### config.mk
export PLATFORM = asap7
export DESIGN_NAME = vga_timing_gen
export DESIGN_NICKNAME = d
export VERILOG_FILES = /design/src/rtl/vga_timing_gen.sv
export SDC_FILE = /design/constraint.sdc
export NUM_CORES = 1
export LEC_CHECK = 0
export BUFFER_PORTS_ARGS = -buffer_cell BUFx4_ASAP7_75t_R
export CAP_MARGIN = 30
export CORE_UTILIZATION = 45
export CORNER = TC
export CTS_BUF_LIST = BUFx4_ASAP7_75t_R
export CTS_CLUSTER_DIAMETER = 50
export DETAILED_ROUTE_END_ITERATION = 8
export GPL_TIMING_DRIVEN = 0
export PLACE_DENSITY = 0.63
export SYNTH_ARGS = -nofsm -noshare
export SYNTH_HDL_FRONTEND = slang
export SYNTH_SLANG_ARGS = --single-unit
### constraint.sdc
# times in ps, capacitances in fF
create_clock -name vga_clk -period 590 [get_ports vga_clk]
set_input_delay 59 -clock vga_clk [delete_from_list [all_inputs] [get_ports vga_clk]]
set_output_delay 59 -clock vga_clk [all_outputs]
set_load 2 [all_outputs]
### src/rtl/vga_timing_gen.sv
// Raster timing generator: pixel/line counters, active-video flag, delayed syncs,
// and frame-start pulse with a modulo-256 frame counter.
module vga_timing_gen #(
  parameter int H_ACTIVE = 640,
  parameter int H_FP     = 16,
  parameter int H_SYNC   = 96,
  parameter int H_BP     = 48,
  parameter int V_ACTIVE = 480,
  parameter int V_FP     = 10,
  parameter int V_SYNC   = 2,
  parameter int V_BP     = 33
) (
  input  logic       vga_clk,
  input  logic       reset_n,
  output logic [9:0] DrawX,
  output logic [9:0] DrawY,
  output logic       blank,
  output logic       hs,
  output logic       vs,
  output logic       frame_start,
  output logic [7:0] frame_count
);

  localparam int H_TOTAL = H_ACTIVE + H_FP + H_SYNC + H_BP;
  localparam int V_TOTAL = V_ACTIVE + V_FP + V_SYNC + V_BP;

  localparam logic [9:0] X_LAST  = 10'(H_TOTAL - 1);
  localparam logic [9:0] Y_LAST  = 10'(V_TOTAL - 1);
  localparam logic [9:0] X_ACT   = 10'(H_ACTIVE);
  localparam logic [9:0] Y_ACT   = 10'(V_ACTIVE);
  localparam logic [9:0] HS_LO   = 10'(H_ACTIVE + H_FP);
  localparam logic [9:0] HS_HI   = 10'(H_ACTIVE + H_FP + H_SYNC - 1);
  localparam logic [9:0] VS_LO   = 10'(V_ACTIVE + V_FP);
  localparam logic [9:0] VS_HI   = 10'(V_ACTIVE + V_FP + V_SYNC - 1);

  logic [9:0] x_nxt;
  logic [9:0] y_nxt;
  logic       blank_nxt;
  logic       hsync_nxt;
  logic       vsync_nxt;
  logic       fstart_nxt;
  logic       hsync_p0;
  logic       vsync_p0;

  always_comb begin
    x_nxt = DrawX + 10'd1;
    y_nxt = DrawY;
    if (DrawX == X_LAST) begin
      x_nxt = 10'd0;
      y_nxt = (DrawY == Y_LAST) ? 10'd0 : DrawY + 10'd1;
    end
  end

  // Flags are derived from the next counter state so they register in step with it
  always_comb begin
    blank_nxt  = (x_nxt < X_ACT) && (y_nxt < Y_ACT);
    hsync_nxt  = !((x_nxt >= HS_LO) && (x_nxt <= HS_HI));
    vsync_nxt  = !((y_nxt >= VS_LO) && (y_nxt <= VS_HI));
    fstart_nxt = (x_nxt == 10'd0) && (y_nxt == 10'd0);
  end

  // Stage p0: counters, blank, internal syncs, frame tracking
  always_ff @(posedge vga_clk) begin
    if (!reset_n) begin
      DrawX       <= 10'd0;
      DrawY       <= 10'd0;
      blank       <= 1'b0;
      hsync_p0    <= 1'b1;
      vsync_p0    <= 1'b1;
      frame_start <= 1'b0;
      frame_count <= 8'd0;
    end else begin
      DrawX       <= x_nxt;
      DrawY       <= y_nxt;
      blank       <= blank_nxt;
      hsync_p0    <= hsync_nxt;
      vsync_p0    <= vsync_nxt;
      frame_start <= fstart_nxt;
      if (fstart_nxt) frame_count <= frame_count + 8'd1;
    end
  end

  // Stage p1: syncs delayed one more cycle to line up with registered RGB
  always_ff @(posedge vga_clk) begin
    if (!reset_n) begin
      hs <= 1'b1;
      vs <= 1'b1;
    end else begin
      hs <= hsync_p0;
      vs <= vsync_p0;
    end
  end

endmodule

; After elaboration in Yosys (flattened, before gate mapping)
; Index checks and enable logic that the tools add are counted.
; Widths: inputs -> output; s select.
[totals]
input_bits = 2
ff_bits = 34
output_inout_bits = 32
[op_classes]
addsub = 3
mux = 3
n_reduce_logical = 8
magnitude_cmp = 6
eq_ne = 2
[ops]
columns = cell, count
row1 = $mux 10, 3
row2 = $add 10x1->10 const B, 2
row3 = $eq 10x10->1 const B, 2
row4 = $logic_not 10->1, 2
row5 = $ge 10x10->1 const B, 1
row6 = $ge 10x9->1 const B, 1
row7 = $le 10x10->1 const B, 1
row8 = $le 10x9->1 const B, 1
row9 = $lt 10x10->1 const B, 1
row10 = $lt 10x9->1 const B, 1
row11 = $add 8x1->8 const B, 1
row12 = $logic_and 1x1->1, 4
row13 = $logic_not 1->1, 2

; Longest topological paths before layout
; Gate-level depths: netlist of the first run.
[depth]
ltp_word = 6
ltp_mapped = 9
ltp_nobuf = 7

; Least setup slack after synthesis of the first run
; Ideal clock, no wire load.
[synth_timing]
path_kind = flip-flop to flip-flop
startpoint = register DrawX[4]
endpoint = register frame_count[6]
setup_time_ps = 20.4
path_slack_ps = 173.8
stages_incl_launch_ff = 10
n_path_buf = 2
t_arrival_ps = 395.8
cell_sequence = DFFHQNx1 OR5x1 BUFx6f OR3x1 OR5x1 BUFx6f AO211x2 OR5x1 OR5x1 AOI211x1
[synth_via]
elab_chain_cells = 4
[synth_lines]
columns = item, line
row1 = start: declaration, 15  ; output logic [9:0] DrawX,
row2 = start signal: assignment, 73  ; DrawX <= x_nxt;
row3 = $add 10x1->10 / $eq 10x10->1 (equally long branches), "46, 48"
row4 = $mux 10, 48  ; if (DrawX == X_LAST) begin
row5 = $logic_not 10->1, 59  ; fstart_nxt = (x_nxt == 10'd0) && (y_nxt == 10'd0);
row6 = $logic_and 1x1->1 (*), 59
row7 = end signal: assignment, 79  ; if (fstart_nxt) frame_count <= frame_count + 8'd1;
row8 = end: declaration, 21  ; output logic [7:0] frame_count
; Every way passes the cells marked *; elsewhere a longest branch is shown, timed or not.
; A chain may end at the register's enable or synchronous reset.

; Worst setup path in the final report of the first run
; Ends and elaborated chain as after synthesis.

==> impl_results.md, run 1 <==
* Status: completed
* Initial drt markers at 26
* Pwr Density at 3480 nW/um2
* Gpl congestion at 0.536
* CP Launch Type: register
* Synth Register Bits at 34
* Most frequent CP cell: OR5x1
* Syn Nets at around 230
* Clock skew after layout at 3.01 ps
* Filler cell count at 350
* Final period utilization at 75.8%
* Seq/Total Area, Yosys at 35.7%
* Crit path capture type: register
* RSZ-0062 raised after global routing: no
* Main combinational cell family by area after synthesis: simple AND/OR/NAND/NOR gates
* TNS Setup at 0 ps
* Critical Path RT at 631 ps
* Slew margin rel. at 80.7%
* ANT cells at 0
* Leading cell type in the layout, fill and taps excluded: BUFx4
* FMAX at 2230 MHz
* Area of the core at 59.2 um2
* Non-Filler Instances at 322
* Post-synthesis simple-gate area fraction at 35.9%
* Peak VDD IR at 1300 uV
* H-tree depth at 2
* Vias in the first global route at ~1.9k
* Post-CTS Setup Bufs at 0
* Largest net degree at the start of global routing at 11
* Worst min-delay path class: register to register
* Via count at about 2.1k
* Site Rows at 28
* Synth Warn # at 1
* CP arrival at 488 ps
* CP delay by family, top: simple AND/OR/NAND/NOR gates
* Share of post-route cells with drive strength above 1 at a little over a third
* Critical-path cell list: OR5x1 -> BUFx6f -> OR3x1 -> OR5x1 -> BUFx6f -> AO211x2 -> OR5x1 -> OR5x1 -> AOI211x1
* Worst R2R Setup Slack at 143 ps
* Clock tree buffer depth at 2
* Hold Vio Cnt, Final at 0
* Mapped Cells at between 200 and 250
* Number of distinct library cells after synthesis at 28
* Compound-Gate Fraction of Synth Area at between 10% and 20%
* Worst-Margin Slew at between 60 and 70 ps
* CTS resizes at 0
* Sink Count at 34
* CTS buffer count at 5
* Clock-pin slew on the worst setup and hold paths at 21 ps
* DP HPWL at 408 um
* Die H at 9.86 um
* Adder-cell area share of the yosys netlist at 0%
* Hold-fix buffers at CTS at 0
* Slowest-stage cell, CP: DFFHQNx1
* CTS tree: built
* CP max FO at 10
* WS Path Type: register to register
* Area grow syn2layout at 20.6%
* CTS root buf: BUFx4
* XOR/XNOR Fraction of Synth Area at 4.62%
* Worst-Skew Late Latency at 54 ps
* Final ANT Viol Nets at 0
* WL/cell at between 1.5 and 2 um
* Syn Std Cell Area at 27.8 um2
* GRT Total Usage at 6.92%
* Overflow after GRT at 0
* Global-route wire length before repair at slightly below 900 um
* DRT Pass-1 Iters at 3
* Fin. max-slew vios at 0
* Die area at 97.1 um2
* Port Buffers at 33
* P_leak at 35.1 nW
* Crit path largest cell delay at 76 ps
* Post-placement cell count at 314
* Fin util at 56.6%
* Final setup violation count at 0
* IO Count at 34
* Chip width at 9.86 um
* Minimum clock period at 447 ps
* Remaining DRCs at 0
* Max Cap Viol at 0
* WP buf/inv at 2
* Final wirelength at 536 um
* Syn Area/Cell at 0.123 um2
* Nets at 267
* Most frequent cells in the layout: 39 x BUFx4, 36 x INVx1, 34 x DFFHQNx1, 17 x NOR2x1, 16 x AND2x2
* Vias/cell at roughly 6.5
* Initial Utilization at 46.9%
==> power breakdown <==
group          switching (W)  internal, W   total [W]
Sequential       0.000000724    0.0000685   0.0000692
Combinational     0.00000264   0.00000258  0.00000524
Clock              0.0000229    0.0000192   0.0000420
==> layout make-up <==
class	instances	area (um2)	share of cell area [%]
inverters	36	1.57	4.70
plain buffers	8	0.729	2.18
clock buffers	6	0.612	1.83
repair buffers	33	3.37	10.1
flip-flops and latches	34	9.91	29.6
clock inverters	2	0.117	0.348
multi-input cells	147	15.6	46.4
well taps	56	1.63	4.87
==> synth_stat cells <==
library cell  count  area (um2)
INVx1            36        1.57
AND2x2           16        1.40
XNOR2x2           7        1.12
AND5x1            8       0.933
DFFHQNx1         34        9.91
AND5x2            1       0.292
NOR2x1           17        1.49
OR2x2             5       0.437
NOR3x1            1       0.160
AO32x1            1       0.117
OR4x1             7       0.714
OA31x2            2       0.437
OR5x1             7       0.816
OR3x1            14        1.22
XOR2x2            1       0.160
AOI21x1           2       0.233
BUFx2             6       0.437
OA211x2           5       0.583
AND3x1           11       0.962
BUFx6f            2       0.292
AO21x1           15        1.31
NAND3x1           3       0.481
AO211x2           1       0.233
NAND2x1           5       0.437
OA21x2            8       0.816
AND4x1            6       0.612
AOI211x1          2       0.350
OAI21x1           2       0.233
==> flip-flops by register name (all words and copies together), names as in the netlist <==
register / count
hsync_p0: 1
blank: 1
vsync_p0: 1
hs: 1
frame_count: 8
vs: 1
DrawY: 10
DrawX: 10
frame_start: 1
==> stage by stage <==
stage / power [W] / instance area, um2 / worst slack [ps] / hold slack, ps
global route: 0.000120 / 33.5 / 136 / 44.7
detailed placement: 0.0000773 / 32.8 / 152 / 46.4
global placement: 0.0000773 / 32.8 / 146 / 45.8
floorplan: 0.0000754 / 27.8 / 174 / 45.7
finish: 0.000116 / 33.5 / 143 / 44.5
CTS: 0.000117 / 33.5 / 146 / 44.0
==> routing by layer <==
layer | vias up | track usage (%) | routed length, um
M1 | 863 | - | -
M2 | 1100 | 16.8 | 233
M3 | 112 | 12.5 | 241
M4 | 21 | 2.54 | 46
M5 | 0 | 1.95 | 15
M6 | 0 | 0 | 0
M7 | - | 0 | 0
==> logic make-up (layout without fill, tap and decap cells) <==
kind of cell / count (synthesis) / count (layout)
compound gates: 38 / 38
xor+xnor: 8 / 8
buf+inv: 44 / 85
flops: 34 / 34
simple gates: 101 / 101
==> path summary, 6_finish.rpt <==
kind	startpoint	endpoint	cells past startpoint
worst min-delay path	vsync_p0$_SDFF_PN1_	vs$_SDFF_PN1_	1
worst max-delay path	DrawX[4]$_SDFF_PN0_	frame_count[6]$_SDFFE_PN0P_	9
worst max register to register	DrawX[4]$_SDFF_PN0_	frame_count[6]$_SDFFE_PN0P_	9
worst min register to register	vsync_p0$_SDFF_PN1_	vs$_SDFF_PN1_	1
(Power assumes the default switching activity.)
==> run 2, diff against run 1 <==
Settings changed: ABC_AREA set to 1, PLACE_DENSITY 0.63 to 0.64.
Clock period 590 ps to 370 ps, I/O delays scaled along.
==> run 2 against run 1 <==
Global-route usage down 0.14 points; largest cell class unchanged; synthesized cell count up 44%; critical endpoint is now frame_count[2]$_SDFFE_PN0P_; non-clock buffer count is 6 higher; clock power up 43%; hold slack got worse by 40 ps.
==> impl_results.md, run 2 <==
* Synth Warn # at 1
* Die H at 11.4 um
* Worst-Margin Slew at 89.5 ps
* Site Rows at 34
* Syn Nets at 325
* CTS tree: built
* Global-route wire length before repair at 1.15 mm
* CTS root buf: BUFx4
* Initial Utilization at 46.5%
* Gpl congestion at approximately 0.54
* Top cells by area, synth: DFFHQNx1 25%, NOR2x1 13%, NAND2x1 8.6%, XOR2x2 8.4%, NAND3x1 7.6%
* Chip width at 11.4 um
* Fin util at 54.0%
* Filler cell count at 520
* Clock skew after layout at a little under 3 ps
* WS Path Type: register to register
* Post-route cell area at 46.3 um2
* Hold-fix buffers at CTS at 0
* Register area at between 9 and 10 um2
* Final period utilization at 95.1%
* Sink Count at 34
* Final ANT Viol Nets at 0
* WL/cell at 1.60 um
* Clock-pin slew on the worst setup and hold paths at 20 ps
* Cell with the most instances after synthesis: NOR2x1
* Die area at roughly 130 um2
* RSZ-0062 raised after global routing: no
* Fin. max-slew vios at 0
* Worst min-delay path class: input pin to register
* ANT cells at 0
* H-tree depth at 2
* DP HPWL at ~560 um
* Number of distinct library cells after synthesis at 28
* GRT Total Usage at 6.78%
* Port Buffers at 32
* CP max FO at 10
* Final wirelength at between 600 and 700 um
* CP Launch Type: register
* Max Cap Viol at 0
* Dpl cell area at 45.1 um2
* Area of the core at between 80 and 90 um2
* Most frequent cells in the layout: 60 x NOR2x1, 48 x INVx1, 39 x NAND2x1, 38 x BUFx4, 33 x DFFHQNx1
* Synth Flop Type: DFFHQNx1
* Syn Area/Cell at 0.123 um2
* Slew margin rel. at 72.0%
* Seq/Total Area, Yosys at 24.9%
* Synth top area share at 24.9%
* Mapped Cells at 323
* Syn Std Cell Area at 39.9 um2
* Nets at 370
* FMAX at 2840 MHz
* Top post-synthesis cells by count: 61 x NOR2x1, 48 x INVx1, 39 x NAND2x1
* Minimum clock period at about 350 ps
* Overall power at 0.000203 W
* Vias/cell at 5.87
* Via count at 2,553
* Pwr Density at 4390 nW/um2
* Worst-Skew Late Latency at approximately 54 ps
* Cell taking the most area after synthesis: DFFHQNx1
* Overflow after GRT at 0
* Initial drt markers at 17
* CTS buffer count at 5
* TNS Setup at 0 ps
* Largest regs: DrawX: 10 flops, DrawY: 10 flops, frame_count: 8 flops
* Async SR Flop Fraction at 0%
* Pre-CTS WS at -4.76 ps
* Final setup violation count at 0
* Area grow syn2layout at 16.1%
* Vias in the first global route at 2,464
* Crit path capture type: register
* Synth Register Bits at 34
* Multi-input logic area at about 27 um2
* Hold Vio Cnt, Final at 0
* Critical Path RT at 412 ps
* Leading cell type in the layout, fill and taps excluded: NOR2x1
* Largest net degree at the start of global routing at 11
* Share of post-route cells with drive strength above 1 at 30.8%
* P_leak at 46.2 nW
* Peak VDD IR at 1580 uV
* DRT Pass-1 Iters at 3
* Setup ws final at approximately 18 ps
* Clock tree buffer depth at 2
* Status: completed
* Remaining DRCs at 0
* IO Count at 34
* CP arrival at 394 ps
==> run 2: changes by cell type after synthesis, sizes merged, moves of 14 or more <==
cell / delta
AO21: -14
AOI21: +16
INV: +18
NAND2: +41
NAND3: +22
NOR2: +51
OAI21: +18
XOR2: +21
==> run 2: path summary, 6_finish.rpt <==
check | cells past startpoint | slack [ps] | to | from
worst max-delay path | 11 | 18 | frame_count[2]$_SDFFE_PN0P_ | DrawX[1]$_SDFF_PN0_
worst min-delay path | 2 | 5 | hs$_SDFF_PN1_ | reset_n
worst min register to register | 1 | 46 | vs$_SDFF_PN1_ | vsync_p0$_SDFF_PN1_
worst max register to register | 11 | 18 | frame_count[2]$_SDFFE_PN0P_ | DrawX[1]$_SDFF_PN0_
==> run 2: worst max-delay path, stage by stage (launching register included) <==
cell      delay, ps
DFFHQNx1         69
NOR2x2           29
NAND2x2          33
INVx3            15
NAND3x2          22
BUFx12f          27
OAI21x1          20
NAND3x2          36
NAND3x2          16
NOR2x2           33
NAND3x1          16
AOI21x1          14
==> run 2: cell type report <==
class                           instances  share of cell area [%]
Tap cell                               68                    4.28
Timing Repair Buffer                   38                    8.19
Sequential cell                        34                    21.5
Clock buffer                            5                    1.10
Buffer                                  9                    2.24
Multi-Input combinational cell        226                    57.3
Inverter                               54                    5.32
Clock inverter                          1                   0.126
==> run 2: per-layer routing <==
layer	wire length, um	GRT usage, %	vias up
M1	-	-	1066
M2	291	15.2	1390
M3	356	13.9	74
M4	31	1.77	23
M5	17	1.93	0
M6	0	0	0
M7	0	0	-
==> run 2: cells by family (layout without fill, tap and decap cells) <==
logic type | Yosys count | after routing | share of synthesized area (%)
buffers and inverters | 63 | 107 | 8.78
and+or+nand+nor | 164 | 164 | 45.7
DFF | 34 | 34 | 24.9
AOI/OAI and AO/OA | 39 | 39 | 11.3
xor gates and xnor gates | 23 | 23 | 9.29
==> run 2: where the power goes <==
| group | internal, W | switching (W) |
|---|---|---|
| registers | 0.000110 | 0.00000188 |
| logic | 0.0000104 | 0.0000208 |
| clock network | 0.0000252 | 0.0000348 |
| total | 0.000146 | 0.0000575 |
==> run 2: what timing repair did <==
action	4_1_cts	5_1_grt
pin swaps	0	3
setup buffers	0	6
setup endpoints to repair	8	8
gates resized for setup	1	1
==> run 2: metrics by stage <==
step	cells	hold slack (ps)
finish	435	4.97
global route	435	4.79
CTS	429	4.91
detailed placement	423	46.5
global placement	423	46.0
floorplan	323	45.7
==> run 3, diff against run 2 <==
--- a/config.mk
+++ b/config.mk
@@ -20 +20,2 @@
 export SYNTH_SLANG_ARGS = --single-unit
+export TNS_END_PERCENT = 20
==> constraint.sdc (replaced) <==
# times in ps, capacitances in fF
create_clock -name vga_clk -period 370 [get_ports vga_clk]
set_input_delay 92.5 -clock vga_clk [delete_from_list [all_inputs] [get_ports vga_clk]]
set_output_delay 92.5 -clock vga_clk [all_outputs]
set_load 2 [all_outputs]
==> run 3 against run 2 <==
Global-route usage is the same; first-iteration DRC count grew 35%; clock power grew 0.7%; cell area shrank 0.19%; clock-buffer cell count is the same; sequential cell count is the same; clock skew shrank 0.18 ps; via count shrank 0.35%; hold slack gained 41 ps; combinational power shrank 2%; final cell count shrank 0.23%; largest power group unchanged; highest routed layer unchanged.
==> impl_results.md, run 3 (synthesized netlist as in run 2, its figures left out) <==
* Remaining DRCs at 0
* Switching Share at roughly 28%
* Filler cell count at about 520
* Pwr Density at between 4000 and 5000 nW/um2
* Minimum clock period at around 360 ps
* Chip width at 11.4 um
* Slew margin rel. at 72.3%
* DP HPWL at approximately 560 um
* P_sw at 0.0000579 W
* Final wirelength at 696 um
* Worst-Margin Slew at 88.5 ps
* Fin. max-slew vios at 0
* Final period utilization at 96.1%
* M4 wire len at 32 um
* Area of the core at 85.8 um2
* Largest net degree at the start of global routing at 11
* Initial Utilization at 46.5%
* Initial drt markers at 23
* P_leak at 46.1 nW
* Die H at around 11 um
* CTS tree: built
* Nets at 369
* ANT cells at 0
* GRT Total Usage at 6.78%
* Vias in the first global route at 2,464
* WS Path Type: register to register
* CTS root buf: BUFx4
* Vias/cell at 5.86
* Hold Vio Cnt, Final at 0
* Site Rows at 34
* Combinational Power Share at about 15%
* H-tree depth at 2
* Crit path capture type: register
* CP max FO at 10
* Critical Path RT at between 400 and 500 ps
* Via count at 2,544
* Overflow after GRT at 0
* M3 WL at 355 um
* Clock-pin slew on the worst setup and hold paths at 21 ps
* Clock tree buffer depth at 2
* CP Launch Type: register
* Status: completed
* Final setup violation count at 0
* Overall power at a little over 0.0002 W
* WL/cell at about 1.6 um
* Worst min-delay path class: register to register
* WL M2 at 290 um
* Peak VDD IR at 1580 uV
* Port Buffers at 32
* Worst-Skew Late Latency at 54 ps
* Largest regs: DrawX: 10 flops, DrawY: 10 flops, frame_count: 8 flops
* Leading cell type in the layout, fill and taps excluded: NOR2x1
* Sink Count at 34
* Final ANT Viol Nets at 0
* Area grow syn2layout at 15.9%
* Gpl congestion at between 0.5 and 0.6
* Max Cap Viol at 0
* Clock skew after layout at 2.75 ps
* Global-route wire length before repair at 1.15 mm
* Hold-fix buffers at CTS at 0
* CTS buffer count at 5
* WHS at 46.0 ps
* CP arrival at approximately 400 ps
* Worst R2R Setup Slack at 14 ps
* Seq pwr share at 55.1%
* Share of post-route cells with drive strength above 1 at 30.6%
* IO Count at 34
* Clk pwr share at 29.8%
* Most frequent cells in the layout: 60 x NOR2x1, 48 x INVx1, 39 x NAND2x1, 38 x BUFx4, 33 x DFFHQNx1
* DRT Pass-1 Iters at 2
* Die area at 130 um2
* FMAX at 2810 MHz
* Cell internal pwr at 0.000145 W
run 3: cell count changes in the layout (fill, tap and decap cells not counted):
| cell | delta |
|---|---|
| BUFx3 | -1 |
run 3: area by class of cell:
cell class              count  area, um2  area share, %
flip-flops and latches     34       9.93           21.5
inverters                  54       2.46           5.33
repair buffers             37       3.70           8.02
well taps                  68       1.98           4.29
multi-input cells         226       26.5           57.4
clock inverters             1     0.0583          0.126
clock buffers               5      0.510           1.10
plain buffers               9       1.04           2.24
run 3: timing repair:
| action | 4_1_cts | 5_1_grt |
|---|---|---|
| gates resized for setup | 1 | 1 |
| cloned | 0 | 0 |
| setup buffers | 0 | 5 |
| pin swaps | 0 | 5 |
| setup endpoints to repair | 8 | 8 |
run 3: worst max-delay path: stages, from the launching register on:
cell and delay [ps]:
DFFHQNx2 74, NOR2x2 28, NAND2x2 33, INVx3 15
NAND3x2 22, BUFx12f 27, OAI21x1 20, NAND3x2 36
NAND3x2 16, NOR2x2 33, NAND3x1 17, AOI21x1 14
run 3: power by group through the flow:
stage	clock network (W)	logic (W)	registers (W)
finish	0.0000605	0.0000307	0.000112
CTS	0.0000615	0.0000313	0.000112
detailed placement	0	0.0000312	0.000117
global route	0.0000648	0.0000322	0.000112
global placement	0	0.0000311	0.000117
floorplan	0	0.0000255	0.000116
run 3: stage by stage:
step                setup slack [ps]  TNS, ps  cells  utilization (%)  area [um2]
floorplan                       25.6        0    323                -        39.9
global placement               -1.96    -6.19    423             52.6        45.1
detailed placement             -4.76    -31.4    423             52.6        45.1
CTS                             8.09        0    429             53.3        45.7
global route                  -0.181   -0.305    434             53.9        46.2
finish                          14.4        0    434             53.9        46.2
run 3: routing by layer:
| metal | track usage, % | share of wire, % |
|---|---|---|
| M2 | 15.2 | 42 |
| M3 | 13.9 | 51 |
| M4 | 1.77 | 4.6 |
| M5 | 1.93 | 2.4 |
| M6 | 0 | 0 |
| M7 | 0 | 0 |
run 3: path summary, 6_finish.rpt:
kind / from / endpoint / depth (start not counted)
hold / removal: vsync_p0$_SDFF_PN1_ / vs$_SDFF_PN1_ / 1
setup / recovery: DrawX[0]$_SDFF_PN0_ / frame_count[5]$_SDFFE_PN0P_ / 11
setup reg to reg: DrawX[0]$_SDFF_PN0_ / frame_count[5]$_SDFFE_PN0P_ / 11
hold reg to reg: vsync_p0$_SDFF_PN1_ / vs$_SDFF_PN1_ / 1
